## src/rtl/lcd_pkg.sv

```systemverilog
// Shared constants, state encodings and ASCII tables for the LCD status driver.
package lcd_pkg;

  localparam logic [7:0] CMD_FUNC_SET = 8'h38;
  localparam logic [7:0] CMD_DISP_ON  = 8'h0C;
  localparam logic [7:0] CMD_CLEAR    = 8'h01;
  localparam logic [7:0] CMD_ENTRY    = 8'h06;
  localparam logic [7:0] CMD_ADDR_L1  = 8'h80;
  localparam logic [7:0] CMD_ADDR_L2  = 8'hC0;

  localparam int US_SETUP    = 1;
  localparam int US_PULSE    = 1;
  localparam int US_WAIT     = 50;
  localparam int US_WAIT_CLR = 2000;
  localparam int US_PWR      = 20000;

  typedef enum logic [2:0] {
    ST_PWR_WAIT, ST_INIT, ST_FRAME_START, ST_ADDR1, ST_LINE1, ST_ADDR2, ST_LINE2
  } lcd_state_t;

  typedef enum logic [2:0] {
    BW_IDLE, BW_SETUP, BW_PULSE, BW_WAIT, BW_DONE
  } bw_state_t;

  typedef enum logic [2:0] {
    MODE_FAST, MODE_SLW0, MODE_SLW1, MODE_REV, MODE_NORM
  } mode_t;

  localparam logic [31:0] NAME4_TBL [8] = '{
    "IDLE", "RECD", "RPAU", "PLAY", "PPAU", "----", "----", "----"
  };

  localparam logic [31:0] MODE4_TBL [5] = '{
    "FAST", "SLW0", "SLW1", "REV ", "NORM"
  };

  function automatic mode_t mode_sel(input logic fast, input logic slow_0,
                                     input logic slow_1, input logic reverse);
    if (fast)         return MODE_FAST;
    else if (slow_0)  return MODE_SLW0;
    else if (slow_1)  return MODE_SLW1;
    else if (reverse) return MODE_REV;
    else              return MODE_NORM;
  endfunction

endpackage

```

## src/rtl/lcd_byte_writer.sv

```systemverilog
// Writes one byte onto the HD44780 bus: SETUP, EN pulse, then holds DATA/RS through the
// command execution wait. start is honoured only in IDLE; done pulses after WAIT.
//   state    | meaning
//   BW_IDLE  | ready for start
//   BW_SETUP | DATA/RS driven, EN low
//   BW_PULSE | EN high
//   BW_WAIT  | EN low, DATA/RS held (long wait after clear)
//   BW_DONE  | one-cycle done pulse
module lcd_byte_writer
  import lcd_pkg::*;
#(
  parameter int CYC_US = 1
) (
  input  logic       clk_sys,
  input  logic       rst,
  input  logic       start,
  input  logic [7:0] data,
  input  logic       rs,
  input  logic       long_wait,
  output logic       ready,
  output logic       done,
  output logic [7:0] lcd_data,
  output logic       lcd_rs,
  output logic       lcd_en
);

  localparam int N_SETUP    = US_SETUP * CYC_US;
  localparam int N_PULSE    = US_PULSE * CYC_US;
  localparam int N_WAIT     = US_WAIT * CYC_US;
  localparam int N_WAIT_CLR = US_WAIT_CLR * CYC_US;
  localparam int CW         = $clog2(N_WAIT_CLR + 1);

  bw_state_t     state, state_n;
  logic [CW-1:0] cnt, cnt_n;
  logic [7:0]    data_q, data_n;
  logic          rs_q, rs_n, long_q, long_n;

  always_ff @(posedge clk_sys) begin
    if (rst) begin
      state  <= BW_IDLE;
      cnt    <= '0;
      data_q <= '0;
      rs_q   <= 1'b0;
      long_q <= 1'b0;
    end else begin
      state  <= state_n;
      cnt    <= cnt_n;
      data_q <= data_n;
      rs_q   <= rs_n;
      long_q <= long_n;
    end
  end

  always_comb begin
    state_n = state;
    cnt_n   = cnt;
    data_n  = data_q;
    rs_n    = rs_q;
    long_n  = long_q;
    case (state)
      BW_IDLE: begin
        // The bus only ever changes here, on the way into SETUP.
        if (start) begin
          state_n = BW_SETUP;
          cnt_n   = CW'(N_SETUP - 1);
          data_n  = data;
          rs_n    = rs;
          long_n  = long_wait;
        end
      end
      BW_SETUP: begin
        if (cnt == '0) begin
          state_n = BW_PULSE;
          cnt_n   = CW'(N_PULSE - 1);
        end else begin
          cnt_n = cnt - CW'(1);
        end
      end
      BW_PULSE: begin
        if (cnt == '0) begin
          state_n = BW_WAIT;
          cnt_n   = long_q ? CW'(N_WAIT_CLR - 1) : CW'(N_WAIT - 1);
        end else begin
          cnt_n = cnt - CW'(1);
        end
      end
      BW_WAIT: begin
        if (cnt == '0) state_n = BW_DONE;
        else           cnt_n   = cnt - CW'(1);
      end
      BW_DONE: state_n = BW_IDLE;
      default: state_n = BW_IDLE;
    endcase
  end

  assign ready    = (state == BW_IDLE);
  assign done     = (state == BW_DONE);
  assign lcd_en   = (state == BW_PULSE);
  assign lcd_data = data_q;
  assign lcd_rs   = rs_q;

endmodule

```

## src/rtl/lcd_status_driver.sv

```systemverilog
// Renders recorder status onto a 16x2 HD44780 panel: power-on wait, init, then an endless
// refresh of two lines built from a per-frame input snapshot.
//   state          | meaning
//   ST_PWR_WAIT    | panel power-on delay
//   ST_INIT        | function set, display on, clear, entry mode
//   ST_FRAME_START | snapshot status inputs
//   ST_ADDR1       | DDRAM address line 1
//   ST_LINE1       | 16 chars of line 1
//   ST_ADDR2       | DDRAM address line 2
//   ST_LINE2       | 16 chars of line 2
module lcd_status_driver
  import lcd_pkg::*;
#(
  parameter int CLK_HZ = 12000000
) (
  input  logic       i_clk,
  input  logic       i_rst,
  input  logic [2:0] i_state,
  input  logic [5:0] i_time,
  input  logic [2:0] i_speed,
  input  logic       i_fast,
  input  logic       i_slow_0,
  input  logic       i_slow_1,
  input  logic       i_reverse,
  output logic [7:0] o_LCD_DATA,
  output logic       o_LCD_EN,
  output logic       o_LCD_RS,
  output logic       o_LCD_RW,
  output logic       o_LCD_ON,
  output logic       o_LCD_BLON,
  output logic       o_init_done
);

  localparam int CYC_US = CLK_HZ / 1000000;
  localparam int N_PWR  = US_PWR * CYC_US;
  localparam int PW     = $clog2(N_PWR);

  lcd_state_t    state, state_n;
  logic [PW-1:0] pwr_cnt, pwr_n;
  logic [3:0]    idx, idx_n;
  logic          pending, pend_n;
  logic          init_done_q, done_n;

  logic [2:0]    snap_state;
  logic [5:0]    snap_time;
  logic [2:0]    snap_speed;
  mode_t         snap_mode;

  logic          wr_start, wr_ready, wr_done, wr_rs, wr_long;
  logic [7:0]    wr_data;
  logic [5:0]    tens, ones;
  logic [127:0]  line1, line2;

  always_ff @(posedge i_clk) begin
    if (i_rst) begin
      state       <= ST_PWR_WAIT;
      pwr_cnt     <= '0;
      idx         <= '0;
      pending     <= 1'b0;
      init_done_q <= 1'b0;
      snap_state  <= '0;
      snap_time   <= '0;
      snap_speed  <= '0;
      snap_mode   <= MODE_NORM;
    end else begin
      state       <= state_n;
      pwr_cnt     <= pwr_n;
      idx         <= idx_n;
      pending     <= pend_n;
      init_done_q <= done_n;
      if (state == ST_FRAME_START) begin
        snap_state <= i_state;
        snap_time  <= i_time;
        snap_speed <= i_speed;
        snap_mode  <= mode_sel(i_fast, i_slow_0, i_slow_1, i_reverse);
      end
    end
  end

  always_comb begin
    state_n  = state;
    pwr_n    = pwr_cnt;
    idx_n    = idx;
    pend_n   = pending;
    done_n   = init_done_q;
    wr_start = 1'b0;
    case (state)
      ST_PWR_WAIT: begin
        if (pwr_cnt == PW'(N_PWR - 1)) begin
          state_n = ST_INIT;
          pwr_n   = '0;
        end else begin
          pwr_n = pwr_cnt + PW'(1);
        end
      end
      ST_FRAME_START: state_n = ST_ADDR1;
      default: begin
        // One byte in flight at a time; advance only when the writer reports done.
        if (!pending) begin
          wr_start = wr_ready;
          pend_n   = wr_ready;
        end else if (wr_done) begin
          pend_n = 1'b0;
          case (state)
            ST_INIT: begin
              if (idx == 4'd3) begin
                state_n = ST_FRAME_START;
                idx_n   = '0;
                done_n  = 1'b1;
              end else begin
                idx_n = idx + 4'd1;
              end
            end
            ST_ADDR1: state_n = ST_LINE1;
            ST_LINE1: begin
              if (idx == 4'd15) begin
                state_n = ST_ADDR2;
                idx_n   = '0;
              end else begin
                idx_n = idx + 4'd1;
              end
            end
            ST_ADDR2: state_n = ST_LINE2;
            ST_LINE2: begin
              if (idx == 4'd15) begin
                state_n = ST_FRAME_START;
                idx_n   = '0;
              end else begin
                idx_n = idx + 4'd1;
              end
            end
            default: ;
          endcase
        end
      end
    endcase
  end

  assign tens  = snap_time / 6'd10;
  assign ones  = snap_time % 6'd10;
  assign line1 = {"ST:", NAME4_TBL[snap_state], " T:",
                  8'h30 + {2'b00, tens}, 8'h30 + {2'b00, ones}, "s   "};
  assign line2 = {"SPD:", 8'h31 + {5'b00000, snap_speed}, " MODE:",
                  MODE4_TBL[snap_mode], " "};

  always_comb begin
    wr_data = CMD_ADDR_L1;
    wr_rs   = 1'b0;
    case (state)
      ST_INIT: begin
        case (idx[1:0])
          2'd0:    wr_data = CMD_FUNC_SET;
          2'd1:    wr_data = CMD_DISP_ON;
          2'd2:    wr_data = CMD_CLEAR;
          default: wr_data = CMD_ENTRY;
        endcase
      end
      ST_ADDR1: wr_data = CMD_ADDR_L1;
      ST_LINE1: begin
        wr_data = line1[{~idx, 3'b000} +: 8];
        wr_rs   = 1'b1;
      end
      ST_ADDR2: wr_data = CMD_ADDR_L2;
      ST_LINE2: begin
        wr_data = line2[{~idx, 3'b000} +: 8];
        wr_rs   = 1'b1;
      end
      default: ;
    endcase
  end

  assign wr_long = (wr_data == CMD_CLEAR) && !wr_rs;

  lcd_byte_writer #(
    .CYC_US(CYC_US)
  ) u_writer (
    .clk_sys  (i_clk),
    .rst      (i_rst),
    .start    (wr_start),
    .data     (wr_data),
    .rs       (wr_rs),
    .long_wait(wr_long),
    .ready    (wr_ready),
    .done     (wr_done),
    .lcd_data (o_LCD_DATA),
    .lcd_rs   (o_LCD_RS),
    .lcd_en   (o_LCD_EN)
  );

  assign o_LCD_RW    = 1'b0;
  assign o_LCD_ON    = 1'b1;
  assign o_LCD_BLON  = 1'b1;
  assign o_init_done = init_done_q;

endmodule

```

## config.mk

```make
export PLATFORM = asap7
export DESIGN_NAME = lcd_status_driver
export DESIGN_NICKNAME = d
export VERILOG_FILES = /design/src/rtl/lcd_pkg.sv /design/src/rtl/lcd_byte_writer.sv /design/src/rtl/lcd_status_driver.sv
export SDC_FILE = /design/constraint.sdc
export NUM_CORES = 1
export LEC_CHECK = 0
export BUFFER_PORTS_ARGS = -buffer_cell BUFx3_ASAP7_75t_R
export CAP_MARGIN = 25
export CORE_MARGIN = 1.5
export CORE_UTILIZATION = 55
export CORNER = BC
export CTS_CLUSTER_DIAMETER = 20
export DETAILED_ROUTE_END_ITERATION = 7
export PLACE_DENSITY = 0.86
export SYNTH_ARGS = -nofsm -noshare
export SYNTH_HDL_FRONTEND = slang
export SYNTH_SLANG_ARGS = --single-unit
export TNS_END_PERCENT = 10
```

## constraint.sdc

```tcl
# times in ps, capacitances in fF
create_clock -name i_clk -period 335 [get_ports i_clk]
set_input_delay 50.25 -clock i_clk [delete_from_list [all_inputs] [get_ports i_clk]]
set_output_delay 50.25 -clock i_clk [all_outputs]
set_load 2 [all_outputs]
```

==> impl_results.md, run 1 <==
* Cell Area, Synth at 69.52 µm²
* Seq cells post-synth at 70
* Crit path cell chain: BUFx3 > NAND2x1 > NOR2x1 > OA21x2 > OR4x1 > OA211x2 > AOI221x1
* Core area at between 100 and 150 µm²
* First-pass GRT wire length at between 2 and 2.5 mm
* Final setup fails at 0
* Post-synthesis sequential area ratio at 29.36%
* Synth async-reset ratio at 0%
* DRT iter0 DRCs at 186
* Wirelength, routed at 1.398 mm
* Crit Path Class: flop to flop
* Slowest CP cell: DFFHQNx1
* Largest net degree at the start of global routing at 41
* Initial Utilization at 56.18%
* Worst r2r path cells at 7
* Minimum clock period at 244.3 ps
* Setup_tns at 0 ps
* Synth top area share at 29.36%
* CP Max Fanout at 16
* Multi-input logic area at 43.07 µm²
* Number of global-route vias before repair at 5067
* CTS sink count at 70
* Port-buffer cells at 28
* Leading area contributor after synthesis: DFFHQNx1
* Via/cell ratio at 8.133
* CTS buffer count at 9
* Part of the cycle the worst path needs at about 73%
* RSZ-0062 raised after global routing: false
* DIE AREA at 202.8 µm²
* Fraction of layout cells with a size suffix above 1 at 31.53%
* CTS H-tree depth at 3
* Vias at 5490
* Skew-Pair Late Insertion Delay at 48 ps
* # fillers at 654
* Final-report hold violation count at 0
* Slowest stage delay, CP at 73 ps
* CP Capture Type: flop
* CP bufs+invs at 1
* Synth area leaders: DFFHQNx1 (29%), OA211x2 (6.9%), AND3x1 (5.9%)
* CTS clk-pin slew, worst paths at 17 ps
* Status: finished clean
* Clk Tree Root Cell: BUFx4
* Cts hold-fix bufs at 0
* Hold path cells at 2
* Setup Skew at roughly 3.5 ps
* Gpl congestion at 0.5652
* Register Area at 20.41 µm²
* DRC errors left at 0
* Kind of cell adding the most delay to the critical path: flip-flops
* Crit path launch type: flop
* Cell area after layout at approximately 74 µm²
* Total congestion overflow at 0
* Reg2reg setup slack at roughly 90 ps
* R2R Path Start: idx[0]
* DR WL/cell at 2.071 µm
* Worst-Margin Slew at roughly 98 ps
* Routed wl M4 at 140 µm
* Syn Area/Cell at 0.1182 µm²
* Hold endpoint: o_init_done
* Post-synthesis cell type count at 37
* Mapped Cells at just under 600
* WP data required at 369 ps
* Syn. warnings at 1
* Ant diodes at 0
* Clock buffer depth at 2
* Hold path start: i_rst
* Pwr Density at 12390 nW/µm²
* Hold_ws at ~16 ps
* Layout area overhead at 6.020%
* FP Rows at 41
* Chip width at roughly 14 µm
* Rel. slew slack at 69.39%
* IO Count at 32
* DRT Pass-1 Iters at 4
* Gr usage total at 8.584%
* Max cap viols at 0
* Power Total at 0.9129 mW
* Max Slew Vio Count at 0
* Leakage at 50.38 nW
* Die height at 14.24 µm
* Post-route ant nets at 0
* Final net count at 607
* Reg-to-Reg End: u_writer.lcd_data[0]
* Worst-case vdd ir drop at 4.810 mV
* M2 WL at about 480 µm
* Max Clk Rate at ~4.1 GHz
* Placed Area at between 70 and 80 µm²
* DP HPWL at between 1 and 1.5 mm
* M3 WL at 727 µm
* Crit path DAT at 278 ps
* Hold crit path type: input pin to flop
* CTS tree: done
* Post-cts sizing count at 0
* Postcts setup bufs at 0
* Ys flop type: DFFHQNx1
[metrics by stage]
step	setup slack [ps]	cells	util, %
finish	90.66	675	59.56
global route	86.12	675	59.56
CTS	94.79	675	59.56
detailed placement	94.48	660	57.88
global placement	97.64	660	57.88
floorplan	105.4	589	-
[synthesized netlist by cell type (11+ instances only)]
cell type and number:
OR4x1 11, NOR2x1 15, AND3x1 47, OR2x2 12
OR3x1 34, BUFx2 41, INVx1 55, OA211x2 41
DFFHQNx1 70, NAND2x1 43, OAI21x1 18, AO32x1 13
AO21x1 45, OA21x2 38, AND4x1 16, AND2x2 18
[area by class of cell]
class                      count  share of cell area, %
tap                           82                  3.244
sequential                    70                  27.70
clock inverter                 1                0.09891
inverter                      55                  3.264
multi-input combinational    414                  58.44
timing repair buffer          36                  4.352
tie                            3                 0.1780
clock buffer                  14                  2.730
[flip-flops by register name, summed over array words and instances, names as in the netlist]
signal and cells:
pwr_cnt 18, u_writer.cnt 15, u_writer.lcd_data 8, snap_time 6, idx 4, snap_mode 3, snap_speed 3, snap_state 3
state 3, u_writer.state 3, o_init_done 1, pending 1, u_writer.lcd_rs 1, u_writer.long_q 1
[cell usage in the layout (no fill, tap or decap), types with 12 or more instances in the layout]
master    instances
AND3x1           47
BUFx3            35
OA211x2          41
DFFHQNx1         70
OA21x2           38
INVx1            55
NAND2x1          43
AO32x1           13
OR2x2            12
OAI21x1          18
AO21x1           45
AND2x2           18
OR3x1            34
AND4x1           16
NOR2x1           15
[cells by family after synthesis]
logic type | after synthesis | synth area share (%)
buffers and inverters | 102 | 8.557
DFF | 70 | 29.36
adders and majority gates | 1 | 0.1888
AOI/OAI and AO/OA | 186 | 30.26
xor gates and xnor gates | 14 | 3.230
other | 2 | 0.1258
and+or+nand+nor | 213 | 28.27
[power by group]
part	switching (mW)	internal, mW
logic	0.147	0.126
registers	0.0245	0.345
clock network	0.115	0.156
total	0.287	0.626
[layer usage]
layer | vias up | track usage, % | share of wire, %
M7 | - | 0 | 0
M6 | 0 | 0 | 0
M5 | 0 | 2.777 | 3.6
M4 | 44 | 2.204 | 10
M3 | 374 | 18.47 | 52
M2 | 2952 | 18.13 | 34
M1 | 2120 | - | -
[how the worst max path moves through the flow]
| stage | cells after the start | start | end | slack [ps] |
|---|---|---|---|---|
| 5_1_grt | 7 | idx[0] | u_writer.lcd_data[0] | 86 |
| 3_3_place_gp | 5 | u_writer.cnt[0] | u_writer.cnt[9] | 98 |
| 3_5_place_dp | 5 | u_writer.cnt[0] | u_writer.cnt[10] | 94 |
| 6_report | 7 | idx[0] | u_writer.lcd_data[0] | 91 |
| 4_1_cts | 7 | idx[0] | u_writer.lcd_data[0] | 95 |
| 2_1_floorplan | 6 | pwr_cnt[2] | pwr_cnt[16] | 105 |
Note: power is estimated with default switching activity, not from simulation.
==> run 2, diff against run 1 <==
--- a/config.mk
+++ b/config.mk
@@ -12,7 +12,7 @@
 export CORNER = BC
 export CTS_CLUSTER_DIAMETER = 20
 export DETAILED_ROUTE_END_ITERATION = 7
-export PLACE_DENSITY = 0.86
+export PLACE_DENSITY = 0.89
 export SYNTH_ARGS = -nofsm -noshare
 export SYNTH_HDL_FRONTEND = slang
 export SYNTH_SLANG_ARGS = --single-unit
==> constraint.sdc (replaced) <==
# times in ps, capacitances in fF
create_clock -name i_clk -period 210 [get_ports i_clk]
set_input_delay 31.5 -clock i_clk [delete_from_list [all_inputs] [get_ports i_clk]]
set_output_delay 31.5 -clock i_clk [all_outputs]
set_load 2 [all_outputs]
==> impl_results.md, run 2 (synthesis gave the netlist of run 1 again) <==
* Status: finished, violations left (was finished clean)
* Violated checks: setup timing
* R2R Path Start: pwr_cnt[2] (was idx[0])
* DIE AREA at 202.8 µm² (unchanged)
* CTS clk-pin slew, worst paths at 18 ps (was 17 ps)
* Cell area after layout at 80.10 µm² (was 73.70 µm²)
* Hold crit path type: input pin to flop (unchanged)
* Max Clk Rate at 4.744 GHz (was 4.093 GHz)
* Max Slew Vio Count at 0 (unchanged)
* Rel. slew slack at 77.94% (was 69.39%)
* Largest net degree at the start of global routing at 31 (was 41)
* Layout area overhead at 15.23% (was 6.020%)
* Clock buffer depth at 2 (unchanged)
* Fraction of layout cells with a size suffix above 1 at 39.16% (was 31.53%)
* Worst r2r path cells at 6 (was 7)
* DRT Pass-1 Iters at 4 (unchanged)
* Core area at 123.7 µm² (unchanged)
* CTS buffer count at 9 (unchanged)
* CP Capture Type: flop (unchanged)
* First-pass GRT wire length at 2.395 mm (was 2.293 mm)
* Wirelength, routed at 1.482 mm (was 1.398 mm)
* Hold endpoint: u_writer.lcd_data[6] (was o_init_done)
* Crit path launch type: flop (unchanged)
* IO Count at 32 (unchanged)
* Via/cell ratio at 7.749 (was 8.133)
* Hold path start: i_rst (unchanged)
* Minimum clock period at 210.8 ps (was 244.3 ps)
* Crit Path Class: flop to flop (unchanged)
* DRT iter0 DRCs at 137 (was 186)
* Final setup fails at 1 (was 0)
* Port-buffer cells at 28 (unchanged)
* Vias at 5781 (was 5490)
* Chip width at 14.24 µm (unchanged)
* Commonest non-fill, non-tap cells in the layout: BUFx3 (95), DFFHQNx1 (70), INVx1 (55), AND3x1 (47), AO21x1 (45) (was DFFHQNx1 (70), INVx1 (55), AND3x1 (47), AO21x1 (45), NAND2x1 (43))
* DR WL/cell at 1.987 µm (was 2.071 µm)
* Post-layout util at 64.73% (was 59.56%)
* RSZ-0062 raised after global routing: true (was false)
* Placed Area at 77.51 µm² (was 71.62 µm²)
* Part of the cycle the worst path needs at 100.4% (was 72.94%)
* DP HPWL at 1.104 mm (was 1.009 mm)
* CP Max Fanout at 4 (was 16)
* WP data required at 250 ps (was 369 ps)
* CTS H-tree depth at 3 (unchanged)
* Most common cell after layout, fill and taps aside: BUFx3 (was DFFHQNx1)
* Skew-Pair Late Insertion Delay at 48 ps (about the same)
* CTS sink count at 70 (unchanged)
* Reg-to-Reg End: pwr_cnt[16] (was u_writer.lcd_data[0])
* Worst-case vdd ir drop at 6.296 mV (was 4.810 mV)
* Worst-Margin Slew at 70.59 ps (was 97.96 ps)
* Final WS setup at -0.7997 ps (was 90.66 ps)
* Max cap viols at 0 (unchanged)
* Max reg flops at 18 (unchanged)
* Gpl congestion at 0.5587 (was 0.5652)
* Ant diodes at 0 (unchanged)
* Setup Skew at 2.856 ps (was 3.541 ps)
* Crit path DAT at 251 ps (was 278 ps)
* Final-report hold violation count at 0 (unchanged)
* Hold_ws at 8.992 ps (was 16.34 ps)
* Largest Register: pwr_cnt (unchanged)
* Pwr Density at 19160 nW/µm² (was 12390 nW/µm²)
* Initial Utilization at 56.18% (unchanged)
* Leakage at 59.86 nW (was 50.38 nW)
* Die height at 14.24 µm (unchanged)
* CTS tree: done (unchanged)
* Total congestion overflow at 0 (unchanged)
* DRC errors left at 0 (unchanged)
* Reg2reg setup slack at -0.8 ps (was 91 ps)
* Gr usage total at 8.975% (was 8.584%)
* Post-route ant nets at 0 (unchanged)
* Number of global-route vias before repair at 5293 (was 5067)
* Hold path cells at 3 (was 2)
* Final net count at 677 (was 607)
* FP Rows at 41 (unchanged)
* Clk Tree Root Cell: BUFx4 (unchanged)
[run 2: cell count changes in the layout (fill, tap and decap cells not counted), sizes merged]
cell,delta
BUF,+71
[run 2: through the flow]
| stage | instances | setup slack [ps] | power, mW | setup TNS, ps |
|---|---|---|---|---|
| after detailed placement | 724 | -3.252 | 1.125 | -6.577 |
| after global routing | 746 | -6.370 | 1.571 | -10.93 |
| after floorplan | 589 | -18.86 | 1.001 | -37.01 |
| final | 746 | -0.7997 | 1.534 | -0.7997 |
| after CTS | 742 | -0.2059 | 1.527 | -0.2059 |
| after global placement | 724 | -1.516 | 1.115 | -1.516 |
[run 2: how the worst max path moves through the flow]
stage / endpoint / slack, ps / cells after the start / from
floorplan: pwr_cnt[16] / -19 / 6 / pwr_cnt[2]
global placement: pwr_cnt[16] / -2 / 6 / pwr_cnt[3]
detailed placement: pwr_cnt[16] / -3 / 6 / pwr_cnt[3]
CTS: pwr_cnt[16] / -0.2 / 6 / pwr_cnt[4]
global route: pwr_cnt[16] / -6 / 6 / pwr_cnt[3]
finish: pwr_cnt[16] / -0.8 / 6 / pwr_cnt[2]
[run 2: per-layer routing]
| layer | routed length [µm] | global-route usage [%] |
|---|---|---|
| M2 | 491 | 18.82 |
| M3 | 786 | 19.53 |
| M4 | 157 | 2.105 |
| M5 | 46 | 2.962 |
| M6 | 0 | 0 |
| M7 | 0 | 0 |
[run 2: final cells by class]
cell class,instances,area [µm²]
tie cells,3,0.1312
multi-input cells,414,43.22
fillers,587,43.64
repair buffers,106,9.550
flip-flops and latches,70,20.41
clock buffers,15,1.925
inverters,55,2.406
well taps,82,2.391
clock inverters,1,0.07290
[run 2: critical path: stages, from the launching register on]
cell,delay [ps]
DFFHQNx1,39
OR4x1,34
OR3x1,24
OR5x1,35
OR3x2,31
XOR2x2,26
AND2x4,13
[run 2: repair_timing]
item,in CTS,in global routing
hold buffers,1,4
setup endpoints to repair,1,9
pin swaps,3,1
setup buffers,1,0
gates resized for setup,0,2
endpoints found under the hold margin,6,4
[run 2: report_power, final]
group	leakage, nW	switching, mW	total (mW)	internal [mW]
registers	11.5	0.0249	0.575	0.550
logic	46.7	0.272	0.546	0.274
clock network	1.64	0.184	0.413	0.229
